$ cat config.mk
export PLATFORM = ihp-sg13g2
export DESIGN_NAME = pkt_tx_builder
export DESIGN_NICKNAME = d
export VERILOG_FILES = /design/src/rtl/pkt_tx_builder_pkg.sv /design/src/rtl/pkt_word_mux.sv /design/src/rtl/pkt_tx_builder.sv
export SDC_FILE = /design/constraint.sdc
export NUM_CORES = 1
export LEC_CHECK = 0
export BUFFER_PORTS_ARGS = -buffer_cell sg13g2_buf_2
export CORE_ASPECT_RATIO = 2
export CORE_MARGIN = 24
export CORE_UTILIZATION = 42
export CTS_CLUSTER_SIZE = 4
export DETAILED_ROUTE_END_ITERATION = 8
export GPL_TIMING_DRIVEN = 0
export HOLD_SLACK_MARGIN = 0.08
export PLACE_DENSITY = 0.72
export SKIP_CTS_REPAIR_TIMING = 1
export SYNTH_ARGS = -nofsm -noshare
export SYNTH_HDL_FRONTEND = slang
export SYNTH_HIERARCHICAL = 1
export SYNTH_SLANG_ARGS = --single-unit
$ cat constraint.sdc
create_clock -name clk -period 1.37 [get_ports clk]
set_clock_uncertainty 0.05 [all_clocks]
set_input_delay 0.137 -clock clk [delete_from_list [all_inputs] [get_ports clk]]
set_output_delay 0.137 -clock clk [all_outputs]
set_load 0.02 [all_outputs]
$ cat src/rtl/pkt_tx_builder_pkg.sv
// Shared encodings for the packet transmit builder: packet kinds, word counts,
// broadcast ID and FSM state type.
package pkt_tx_builder_pkg;

   localparam logic [1:0] PKT_HB   = 2'd1;
   localparam logic [1:0] PKT_MR   = 2'd2;
   localparam logic [1:0] PKT_DATA = 2'd3;

   localparam logic [3:0] LEN_HB   = 4'd6;
   localparam logic [3:0] LEN_MR   = 4'd8;
   localparam logic [3:0] LEN_DATA = 4'd9;

   localparam logic [15:0] BCAST_ID = 16'hFFFF;

   typedef enum logic [1:0] {
      S_IDLE,
      S_LOAD,
      S_SEND,
      S_DONE
   } state_t;

   function automatic logic [3:0] pkt_len(input logic [1:0] i_type);
      case (i_type)
         PKT_HB:   pkt_len = LEN_HB;
         PKT_MR:   pkt_len = LEN_MR;
         PKT_DATA: pkt_len = LEN_DATA;
         default:  pkt_len = 4'd0;
      endcase
   endfunction

endpackage

$ cat src/rtl/pkt_word_mux.sv
// Combinational selection of the outgoing packet word from packet kind and
// word index; word 0 is always the header.
module pkt_word_mux
   import pkt_tx_builder_pkg::*;
#(
   parameter int unsigned WORD_WIDTH = 16
) (
   input  logic [1:0]            i_type,
   input  logic [3:0]            i_idx,
   input  logic [WORD_WIDTH-1:0] i_header,
   input  logic [WORD_WIDTH-1:0] i_node_id,
   input  logic [WORD_WIDTH-1:0] i_hops,
   input  logic [WORD_WIDTH-1:0] i_qvalue,
   input  logic [WORD_WIDTH-1:0] i_energy,
   input  logic [WORD_WIDTH-1:0] i_hops_ch,
   input  logic [WORD_WIDTH-1:0] i_chosen_ch,
   input  logic [WORD_WIDTH-1:0] i_next_hop,
   input  logic [WORD_WIDTH-1:0] i_next_cnt,
   input  logic [WORD_WIDTH-1:0] i_payload,
   output logic [WORD_WIDTH-1:0] o_word
);

   always_comb begin
      o_word = '0;
      case (i_type)
         PKT_HB: begin
            case (i_idx)
               4'd0:    o_word = i_header;
               4'd1:    o_word = WORD_WIDTH'(BCAST_ID);
               4'd2:    o_word = i_node_id;
               4'd3:    o_word = i_hops;
               4'd4:    o_word = i_qvalue;
               4'd5:    o_word = i_energy;
               default: o_word = '0;
            endcase
         end
         PKT_MR: begin
            case (i_idx)
               4'd0:    o_word = i_header;
               4'd1:    o_word = i_chosen_ch;
               4'd2:    o_word = i_node_id;
               4'd3:    o_word = i_hops;
               4'd4:    o_word = i_qvalue;
               4'd5:    o_word = i_energy;
               4'd6:    o_word = i_hops_ch;
               4'd7:    o_word = i_chosen_ch;
               default: o_word = '0;
            endcase
         end
         PKT_DATA: begin
            // DATA carries the next hop's count in place of our own hop count
            case (i_idx)
               4'd0:    o_word = i_header;
               4'd1:    o_word = i_next_hop;
               4'd2:    o_word = i_node_id;
               4'd3:    o_word = i_next_cnt;
               4'd4:    o_word = i_qvalue;
               4'd5:    o_word = i_energy;
               4'd6:    o_word = i_hops_ch;
               4'd7:    o_word = i_chosen_ch;
               4'd8:    o_word = i_payload;
               default: o_word = '0;
            endcase
         end
         default: o_word = '0;
      endcase
   end

endmodule

$ cat src/rtl/pkt_tx_builder.sv
// Builds HB/MR/DATA packets from snapshotted node fields and streams them to
// the radio over a valid/ready word interface.
module pkt_tx_builder
   import pkt_tx_builder_pkg::*;
#(
   parameter int unsigned WORD_WIDTH = 16,
   parameter int unsigned SEQ_WIDTH  = 8
) (
   input  logic                  clk,
   input  logic                  nrst,
   input  logic                  start,
   input  logic [1:0]            pktType,
   input  logic [WORD_WIDTH-1:0] myNodeID,
   input  logic [WORD_WIDTH-1:0] myHops,
   input  logic [WORD_WIDTH-1:0] myQValue,
   input  logic [WORD_WIDTH-1:0] myEnergy,
   input  logic [WORD_WIDTH-1:0] hopsFromCH,
   input  logic [WORD_WIDTH-1:0] chosenCH,
   input  logic [WORD_WIDTH-1:0] nextHop,
   input  logic [WORD_WIDTH-1:0] nextHopCount,
   input  logic [WORD_WIDTH-1:0] payload,
   input  logic                  abort,
   output logic [WORD_WIDTH-1:0] tx_data,
   output logic                  tx_valid,
   output logic                  tx_last,
   input  logic                  tx_ready,
   output logic                  busy,
   output logic                  done,
   output logic                  err
);

   state_t                r_state;
   state_t                w_state_nxt;
   logic [1:0]            r_type;
   logic [3:0]            r_idx;
   logic [SEQ_WIDTH-1:0]  r_seq;
   logic                  r_err;
   logic [WORD_WIDTH-1:0] r_node_id, r_hops, r_qvalue, r_energy, r_hops_ch;
   logic [WORD_WIDTH-1:0] r_chosen_ch, r_next_hop, r_next_cnt, r_payload;

   logic                  w_snap, w_adv, w_seq_inc, w_err_set;
   logic                  w_reject, w_last;
   logic [3:0]            w_len;
   logic [WORD_WIDTH-1:0] w_header, w_word;

   assign w_len    = pkt_len(r_type);
   assign w_last   = (r_idx == w_len - 4'd1);
   assign w_reject = (r_type == 2'd0) ||
                     ((r_type == PKT_DATA) && (r_next_hop == WORD_WIDTH'(BCAST_ID)));
   assign w_header = WORD_WIDTH'({2'b00, r_type, w_len, 8'(r_seq)});

   pkt_word_mux #(
      .WORD_WIDTH (WORD_WIDTH)
   ) u_word_mux (
      .i_type      (r_type),
      .i_idx       (r_idx),
      .i_header    (w_header),
      .i_node_id   (r_node_id),
      .i_hops      (r_hops),
      .i_qvalue    (r_qvalue),
      .i_energy    (r_energy),
      .i_hops_ch   (r_hops_ch),
      .i_chosen_ch (r_chosen_ch),
      .i_next_hop  (r_next_hop),
      .i_next_cnt  (r_next_cnt),
      .i_payload   (r_payload),
      .o_word      (w_word)
   );

   always_ff @(posedge clk) begin
      if (nrst) begin
         r_state <= S_IDLE;
      end else begin
         r_state <= w_state_nxt;
      end
   end

   // Abort wins over both rejection and a same-cycle handshake
   always_comb begin
      w_state_nxt = r_state;
      w_snap      = 1'b0;
      w_adv       = 1'b0;
      w_seq_inc   = 1'b0;
      w_err_set   = 1'b0;
      case (r_state)
         S_IDLE: begin
            if (start) begin
               w_snap      = 1'b1;
               w_state_nxt = S_LOAD;
            end
         end
         S_LOAD: begin
            if (abort) begin
               w_state_nxt = S_IDLE;
            end else if (w_reject) begin
               w_err_set   = 1'b1;
               w_state_nxt = S_IDLE;
            end else begin
               w_state_nxt = S_SEND;
            end
         end
         S_SEND: begin
            if (abort) begin
               w_state_nxt = S_IDLE;
            end else if (tx_ready) begin
               if (w_last) begin
                  w_state_nxt = S_DONE;
               end else begin
                  w_adv = 1'b1;
               end
            end
         end
         S_DONE: begin
            w_seq_inc   = 1'b1;
            w_state_nxt = S_IDLE;
         end
         default: w_state_nxt = S_IDLE;
      endcase
   end

   always_ff @(posedge clk) begin
      if (nrst) begin
         r_type      <= '0;
         r_idx       <= '0;
         r_seq       <= '0;
         r_err       <= 1'b0;
         r_node_id   <= '0;
         r_hops      <= '0;
         r_qvalue    <= '0;
         r_energy    <= '0;
         r_hops_ch   <= '0;
         r_chosen_ch <= '0;
         r_next_hop  <= '0;
         r_next_cnt  <= '0;
         r_payload   <= '0;
      end else begin
         r_err <= w_err_set;
         if (w_snap) begin
            r_type      <= pktType;
            r_idx       <= '0;
            r_node_id   <= myNodeID;
            r_hops      <= myHops;
            r_qvalue    <= myQValue;
            r_energy    <= myEnergy;
            r_hops_ch   <= hopsFromCH;
            r_chosen_ch <= chosenCH;
            r_next_hop  <= nextHop;
            r_next_cnt  <= nextHopCount;
            r_payload   <= payload;
         end else if (w_adv) begin
            r_idx <= r_idx + 4'd1;
         end
         if (w_seq_inc) begin
            r_seq <= r_seq + 1'b1;
         end
      end
   end

   assign tx_valid = (r_state == S_SEND);
   assign tx_last  = tx_valid && w_last;
   assign tx_data  = tx_valid ? w_word : '0;
   assign busy     = (r_state != S_IDLE);
   assign done     = (r_state == S_DONE);
   assign err      = r_err;

endmodule

==> impl_metrics.py, run 1 <==
metrics = {
    "cells_and_area": {
        "instances_no_fill": 1812,
        "final-seq-area_um2": 7900,
        "fillers": 1906,
        "area_growth_pct": 55.8,
        "multiInputGateArea_um2": 8160,
        "drive_above_1_share_pct": 23.0,
        "layout.nets": 1964,
        "num_antenna_cells": 0,
    },
    "global_route": {
        "antenna_found_initial": 0,
        "overflow": 0,
        "grt_pass1_wl_mm": 73.5,
        "grt_pass1_vias": 9728,
        "grt_max_degree": 17,
        "grt_usage_pct": 10.6,
    },
    "floorplan": {
        "die_height_um": 335,
        "start_util_pct": 42.5,
        "io_pins": 172,
        "rows": 75,
        "core-area_um2": 40600,
        "taps": 0,
        "die_x_um": 191,
        "dieArea_um2": 64000,
    },
    "synthesis": {
        "ys_ff_latch": 161,
        "synth_xor_area_share_pct": 0.757,
        "seq_area_frac_synth_pct": 45.7,
        "synthCells": 1141,
        "yosys_warnings": 4,
        "syn_avg_cell_area_um2": 15.1,
        "synth-compound-area-share_pct": 17.2,
        "muxShareOfSynthArea_pct": 3.16,
        "synth_comb_area_leader": "simple AND/OR/NAND/NOR gates",
        "yosys.area_share.simple_pct": 25.2,
        "synth.distinct_cells": 34,
        "mappedNetlistArea_um2": 17300,
    },
    "place": {
        "gp_congestion": 0.598,
        "place_ws_ps": -1100,
        "dpl.cell_count": 1563,
        "portBuffers": 170,
        "dp_hpwl_mm": 42.3,
    },
    "sta": {
        "whs_ps": 128,
        "finalHoldViolCount": 0,
        "fin_crit_ps": 2040,
        "drv_fanout": 1,
        "rsz0062_at_grt": "true",
        "post-route-period-util_pct": 149,
        "worst_pin_slew_ps": 267,
        "drv_slew": 0,
        "layout_setup_ws_ps": -669,
        "fmax_mhz": 491,
        "setup_violations": 21,
        "slew_headroom_pct": 89.3,
    },
    "worst_setup_path": {
        "end_kind": "output port",
        "critPathLaunchType": "flop",
        "path_class": "flop to output port",
        "path_max_fanout": 8,
        "cp_data_arrival_time_ps": 1850,
        "required_ps": 1180,
    },
    "routing": {
        "ant_nets": 0,
        "drc": 0,
        "drt_iter0_drc": 1003,
        "firstDrtPassIters": 5,
        "wl_per_cell_um": 30.2,
        "via_per_inst": 5.99,
        "wl_mm": 54.7,
        "vias": 10862,
    },
    "clock_tree": {
        "cts_max_level": 5,
        "cts_root_buf": "buf_16",
        "cts_sinks": 161,
        "cts_tree": "done",
        "clock_latency_ps": 300,
        "clkTransAtPathRegs_ps": 20,
        "cts_buffer_depth": 3,
        "cts_buffers": 49,
    },
    "power": {
        "p_leak_nw": 1110,
        "powerDensity_nw_per_um2": 562,
        "vdd_ir_drop_max_mv": 36.2,
    },
    "hold_path": {
        "hp-class": "input port to flop",
    },
    "flow_run": {
        "cap_violations": 0,
    },
    "outcome": {
        "failed_checks": "max-fanout violations, negative setup slack",
        "status": "complete, but fails checks",
    },
}
==> synth_stat cells (all sizes together) <==
master / instances / area [um2]
nor3: 7 / 63.5
mux2: 30 / 544
nand2: 309 / 2240
or2: 8 / 72.6
and3: 11 / 140
tiehi: 1 / 7.26
xor2: 5 / 72.6
nand3b: 32 / 406
nor2b: 15 / 147
dfrbpq: 161 / 7890
nor4: 6 / 76.2
buf: 101 / 1220
nand2b: 34 / 308
o21ai: 45 / 408
a21oi: 177 / 1610
nand3: 28 / 254
a21o: 13 / 165
nand4: 15 / 163
tielo: 1 / 7.26
and4: 3 / 43.5
xnor2: 4 / 58.1
inv: 25 / 138
nor2: 20 / 152
and2: 31 / 281
a22oi: 19 / 206
a221oi: 40 / 581
==> worst max-delay path, stage by stage, from the launching register on <==
cell and delay [ps]:
dfrbpq_2 240, buf_8 110, buf_16 80, buf_16 70, buf_16 70, nor4_2 190, buf_4 170, a221oi_1 130
o21ai_1 150, a21o_1 150, and2_2 120, buf_8 80
==> metal layers <==
metal	part of all wire [%]	vias up	global-route usage (%)	wire length [um]
Metal3	36	612	13.7	19600
Metal2	52	5000	28.1	28300
Metal4	12	11	2.40	6740
Metal5	0.046	-	0	25
Metal1	-	5239	-	-
==> layout make-up <==
| cell class | count | area share, % |
|---|---|---|
| multi-input cells | 852 | 30.4 |
| flip-flops and latches | 161 | 29.4 |
| repair buffers | 462 | 22.0 |
| clock buffers | 49 | 8.27 |
| plain buffers | 99 | 5.03 |
| tie cells | 163 | 4.40 |
| inverters | 25 | 0.520 |
| clock inverters | 1 | 0.0202 |
==> cells in the final DEF, fill, tap and decap left out, drive strengths merged <==
cell / n
buf: 461
a221oi: 40
nand3: 28
o21ai: 45
nor3: 7
xnor2: 4
xor2: 5
and3: 11
dfrbpq: 161
mux2: 30
nand4: 15
tiehi: 161
or2: 8
nor2b: 15
nand2b: 34
inv: 26
and4: 3
and2: 31
a22oi: 19
nand2: 309
tielo: 2
dlygate4sd3: 149
a21o: 13
nor4: 6
a21oi: 177
nor2: 20
nand3b: 32
==> state kept, by name (all words and copies together) (netlist names) <==
name / cells
r_chosen_ch: 16
r_qvalue: 16
r_type: 2
r_state: 2
err: 1
r_seq: 8
r_node_id: 16
r_next_cnt: 16
r_payload: 16
r_hops: 16
r_next_hop: 16
r_energy: 16
r_idx: 4
r_hops_ch: 16
==> report_power, final <==
part           internal (W)  switching [W]  total, W
combinational      0.000632       0.000530   0.00116
clock               0.00518        0.00193   0.00711
sequential          0.00668       0.000152   0.00683
==> kinds of logic after synthesis <==
family | after synthesis
multiplexers | 30
flip-flops | 161
other | 2
buffers and inverters | 126
AO/OA/AOI/OAI | 294
XOR/XNOR | 9
AND/OR/NAND/NOR | 519
==> through the flow <==
step | util, % | cell area, um2 | total power (W) | TNS, ps
CTS | 56.4 | 22900 | 0.0148 | -59560
global route | 66.3 | 26900 | 0.0154 | -15070
finish | 66.3 | 26900 | 0.0151 | -9550
detailed placement | 50.9 | 20600 | 0.00771 | -52810
global placement | 49.2 | 20000 | 0.00764 | -5550
floorplan | - | 18400 | 0.00728 | 0
==> worst paths after layout <==
path / startpoint / to / slack (ps) / depth (start not counted)
hold reg to reg: r_next_cnt[5] / r_next_cnt[5] / 250 / 2
setup reg to reg: r_state[0] / r_qvalue[14] / -20 / 8
hold / removal: nrst / r_state[0] / 130 / 3
setup / recovery: r_idx[2] / tx_data[2] / -670 / 11
No activity file was read; power rests on OpenSTA's default activity.
==> run 2, diff against run 1 <==
- SKIP_CTS_REPAIR_TIMING: 1 -> not set
==> run 2 against run 1 <==
  * The flow still finishes with violations (max-fanout violations, negative setup slack)
  * Via count increased by 1.2%
  * Clock-buffer cell count unchanged
  * Non-clock buffer count decreased by 13
  * Cell area increased by 1.1%
  * Combinational power increased by 3%
==> impl_metrics.py, run 2 (synthesis gave the netlist of run 1 again) <==
metrics = {
    "sta": {
        "setup_violations": 19,
        "finalHoldViolCount": 0,
        "slew_headroom_pct": 88.8,
        "tns_ps": -8930,
        "fmax_mhz": 508,
        "drv_fanout": 1,
        "drv_slew": 0,
        "worst_pin_slew_ps": 280,
        "post-route-period-util_pct": 144,
        "fin_crit_ps": 1970,
        "rsz0062_at_grt": "true",
        "layout_setup_ws_ps": -600,
    },
    "cells_and_area": {
        "area_growth_pct": 57.5,
        "num_antenna_cells": 0,
        "final_common_cell": "nand2_1",
        "drive_above_1_share_pct": 23.8,
        "layout.nets": 1951,
        "final_area_um2": 27200,
        "final_cell_mix": "nand2_1 (306), buf_2 (213), a21oi_1 (163)",
    },
    "routing": {
        "ant_nets": 0,
        "wl_mm": 55.6,
        "wl_metal3_mm": 19.8,
        "wl_per_cell_um": 30.9,
        "firstDrtPassIters": 5,
        "drt_iter0_drc": 957,
        "vias": 10994,
        "via_per_inst": 6.11,
        "wl_metal2_mm": 28.7,
        "metal4WireLength_mm": 7.05,
        "drc": 0,
    },
    "clock_tree": {
        "clkTransAtPathRegs_ps": 20,
        "cts_max_level": 5,
        "cts_buffer_depth": 3,
        "cts_tree": "done",
        "cts_root_buf": "buf_16",
        "cts_buffers": 49,
        "cts_sinks": 161,
        "clock_latency_ps": 300,
    },
    "floorplan": {
        "dieArea_um2": 64000,
        "start_util_pct": 42.5,
        "die_height_um": 335,
        "rows": 75,
        "die_x_um": 191,
        "core-area_um2": 40600,
        "taps": 0,
        "io_pins": 172,
    },
    "global_route": {
        "grt_max_degree": 17,
        "antenna_found_initial": 0,
        "overflow": 0,
        "grt_pass1_wl_mm": 80.6,
        "grt_usage_pct": 11.5,
        "grt_pass1_vias": 10654,
    },
    "worst_setup_path": {
        "path_max_fanout": 8,
        "path_class": "flop to output port",
        "cp_data_arrival_time_ps": 1780,
        "required_ps": 1180,
        "critPathLaunchType": "flop",
        "end_kind": "output port",
    },
    "outcome": {
        "status": "complete, but fails checks",
        "failed_checks": "max-fanout violations, negative setup slack",
    },
    "place": {
        "dpl_cell_area_um2": 20600,
        "portBuffers": 170,
        "gp_congestion": 0.598,
        "dp_hpwl_mm": 42.3,
    },
    "power": {
        "p_leak_nw": 1110,
        "vdd_ir_drop_max_mv": 36.3,
        "powerDensity_nw_per_um2": 557,
    },
    "hold_path": {
        "hp-class": "input port to flop",
    },
    "flow_run": {
        "cap_violations": 0,
    },
}
run 2: changes by cell type in the layout (fill, tap and decap cells not counted), sizes merged:
cell | before | now
buf | 461 | 448
run 2: worst max-delay path: stages, from the launching register on:
cell and delay (ps):
dfrbpq_2 210, buf_16 90, buf_16 70, buf_16 70, buf_16 70, nor4_2 180, buf_4 170, a221oi_1 130
o21ai_1 150, a21o_1 150, and2_2 120, buf_8 80
run 2: final timing paths:
check	from	endpoint	slack, ps	cells past startpoint
max	r_idx[1]	tx_data[2]	-600	11
min	nrst	r_state[0]	120	3
max reg2reg	r_type[0]	r_idx[2]	-70	10
min reg2reg	r_next_cnt[5]	r_next_cnt[5]	250	2
run 2: final cells by class:
cell class,instances,area [um2]
Timing Repair Buffer,449,6120
Fill cell,1874,13400
Tie cell,163,1180
Inverter,25,138
Clock inverter,1,5.44
Clock buffer,49,2220
Sequential cell,161,7900
Multi-Input combinational cell,852,8190
Buffer,99,1420
run 2: metrics by stage:
stage               total power, W  utilization [%]  instances  hold slack [ps]  setup WS, ps
global route                0.0155             67.0       1799             80.6          -733
detailed placement         0.00771             50.9       1563              237         -1100
finish                      0.0151             67.0       1799              122          -600
CTS                         0.0151             65.8       1795              114          -584
global placement           0.00764             49.2       1472              227          -461
floorplan                  0.00728                -       1302              146          1.20
run 2: report_power, final:
group / switching [W] / internal [W]
combinational: 0.000542 / 0.000660
sequential: 0.000154 / 0.00668
clock: 0.00193 / 0.00518
total: 0.00263 / 0.0125
run 2: metal layers:
| metal | GRT usage, % | part of all wire (%) |
|---|---|---|
| Metal5 | 0 | 0.10 |
| Metal2 | 31.4 | 52 |
| Metal3 | 14.4 | 36 |
| Metal4 | 2.44 | 13 |
run 2: repair_timing:
action	CTS	global route
pin swaps	53	28
endpoints found under the setup margin	149	130
resized for setup	194	67
setup buffers	34	5
hold buffers	149	0
hold endpoints to repair	150	0
==> run 3, diff against run 2 <==
- CORE_UTILIZATION: 42 -> 35
- PLACE_DENSITY: 0.72 -> 0.63
==> run 3 against run 2 <==
  * Wire length rose by 2.5%
  * Clock power is 0.8% lower
  * Non-clock buffer count grew 13
  * Worst hold slack better by 34 ps
  * Cell count up 0.72%
  * First-iteration DRC count decreased by 15%
  * The run still ends with max-fanout violations, negative setup slack unresolved
  * Flip-flop and latch count stayed put
  * Critical endpoint is now tx_data[8]
  * Highest routed layer unchanged
  * Power shrank 0.23%
  * Sequential power barely moved
  * Clock-buffer cell count stayed put
  * Sequential share of layout area shrank 0.12 points
==> impl_metrics.py, run 3 (synthesis gave the netlist of run 1 again) <==
metrics = {
    "sta": {
        "rsz0062_at_grt": "true",
        "layout_setup_ws_ps": -570,
        "worst_pin_slew_ps": 283,
        "slew_headroom_pct": 88.7,
        "fin_crit_ps": 1940,
        "finalHoldViolCount": 0,
        "drv_fanout": 1,
        "post-route-period-util_pct": 142,
        "setup_violations": 17,
        "fmax_mhz": 515,
        "drv_slew": 0,
    },
    "global_route": {
        "overflow": 0,
        "grt_pass1_wl_mm": 82.1,
        "grt_max_degree": 17,
        "grt_usage_pct": 10.2,
        "antenna_found_initial": 0,
        "grt_pass1_vias": 10757,
    },
    "floorplan": {
        "start_util_pct": 35.5,
        "taps": 0,
        "dieArea_um2": 74200,
        "rows": 82,
        "die_height_um": 362,
        "core-area_um2": 48700,
        "io_pins": 172,
        "die_x_um": 205,
    },
    "clock_tree": {
        "cts_max_level": 5,
        "cts_buffer_depth": 3,
        "cts_tree": "done",
        "clkTransAtPathRegs_ps": 20,
        "cts_root_buf": "buf_16",
        "cts_sinks": 161,
        "cts_buffers": 49,
        "clock_latency_ps": 300,
    },
    "routing": {
        "drt_iter0_drc": 809,
        "via_per_inst": 5.92,
        "wl_metal2_mm": 29.1,
        "firstDrtPassIters": 5,
        "wl_per_cell_um": 31.5,
        "drc": 0,
        "vias": 10720,
        "metal4WireLength_mm": 6.76,
        "wl_mm": 57.0,
        "ant_nets": 0,
        "wl_metal3_mm": 21.1,
    },
    "worst_setup_path": {
        "startpoint": "r_idx[1]",
        "required_ps": 1180,
        "end_kind": "output port",
        "path_class": "flop to output port",
        "cp_data_arrival_time_ps": 1750,
        "critPathLaunchType": "flop",
        "path_max_fanout": 6,
        "rr_startpoint": "r_type[0]",
    },
    "hold_path": {
        "worstHoldStart": "nrst",
        "hp-class": "input port to flop",
    },
    "place": {
        "dp_hpwl_mm": 45.6,
        "portBuffers": 170,
        "gp_congestion": 0.522,
        "dpl.cell_count": 1560,
    },
    "flow_run": {
        "cap_violations": 0,
    },
    "cells_and_area": {
        "instances_no_fill": 1812,
        "drive_above_1_share_pct": 23.7,
        "final_common_cell": "nand2_1",
        "num_antenna_cells": 0,
        "layout.nets": 1964,
        "final_cell_mix": "nand2_1 (303), buf_2 (216), a21oi_1 (167)",
        "area_growth_pct": 58.2,
    },
    "outcome": {
        "failed_checks": "max-fanout violations, negative setup slack",
        "status": "complete, but fails checks",
    },
    "power": {
        "totalPowerFinal_w": 0.0151,
        "p_leak_nw": 1580,
        "powerDensity_nw_per_um2": 553,
        "vdd_ir_drop_max_mv": 31.1,
    },
}
run 3: cell count changes in the layout (fill, tap and decap cells not counted), moves of 3 or more:
cell / before / now
a21oi_1: 163 / 167
a21oi_2: 14 / 10
buf_1: 78 / 87
buf_16: 61 / 67
buf_2: 213 / 216
buf_4: 22 / 35
buf_8: 74 / 54
nand2_1: 306 / 303
nand2_2: 3 / 6
run 3: final timing paths:
kind | endpoint | slack (ps) | cells past startpoint
max | tx_data[8] | -570 | 13
min | r_idx[3] | 160 | 4
max reg2reg | r_idx[1] | 20 | 8
min reg2reg | r_next_cnt[8] | 250 | 2
run 3: critical path: stages, from the launching register on:
cell and delay [ps]:
dfrbpq_2 240, buf_16 100, buf_16 70, buf_16 70
buf_16 60, buf_8 70, buf_1 70, mux2_1 160
and3_1 80, a221oi_1 120, o21ai_1 100, a21o_1 130
and2_2 100, buf_8 90
run 3: what timing repair did:
item | in CTS | in global routing
endpoints found under the setup margin | 144 | 125
resized for setup | 203 | 60
pin swaps | 59 | 33
hold buffers | 151 | 0
hold endpoints to repair | 150 | 0
setup buffers | 34 | 19
run 3: metal layers:
metal   vias to the layer above  track usage (%)  share of wire (%)
Metal3                      548             13.6                 37
Metal2                     4922             26.1                 51
Metal1                     5242                -                  -
Metal4                        8             2.72                 12
Metal5                        -                0              0.077
run 3: final cells by class:
| type | instances | area (um2) |
|---|---|---|
| fill | 2654 | 21400 |
| multi-input combinational | 852 | 8180 |
| sequential | 161 | 7900 |
| timing repair buffer | 463 | 6170 |
| clock buffer | 49 | 2220 |
| buffer | 98 | 1490 |
| tie | 163 | 1180 |
| inverter | 25 | 142 |
| clock inverter | 1 | 5.44 |
run 3: power breakdown:
part | internal [W] | switching, W
combinational | 0.000669 | 0.000529
sequential | 0.00668 | 0.000178
clock | 0.00518 | 0.00187
run 3: metrics by stage:
stage / setup TNS, ps / area (um2) / setup WS, ps / util [%] / hold WS [ps]
3_3_place_gp: -5650 / 20000 / -381 / 41.0 / 230
5_1_grt: -11390 / 27300 / -733 / 56.1 / 137
4_1_cts: -9340 / 26800 / -618 / 55.0 / 105
3_5_place_dp: -55600 / 20600 / -1180 / 42.3 / 230
6_report: -8740 / 27300 / -570 / 56.1 / 156
2_1_floorplan: 0 / 18400 / 1.20 / - / 146
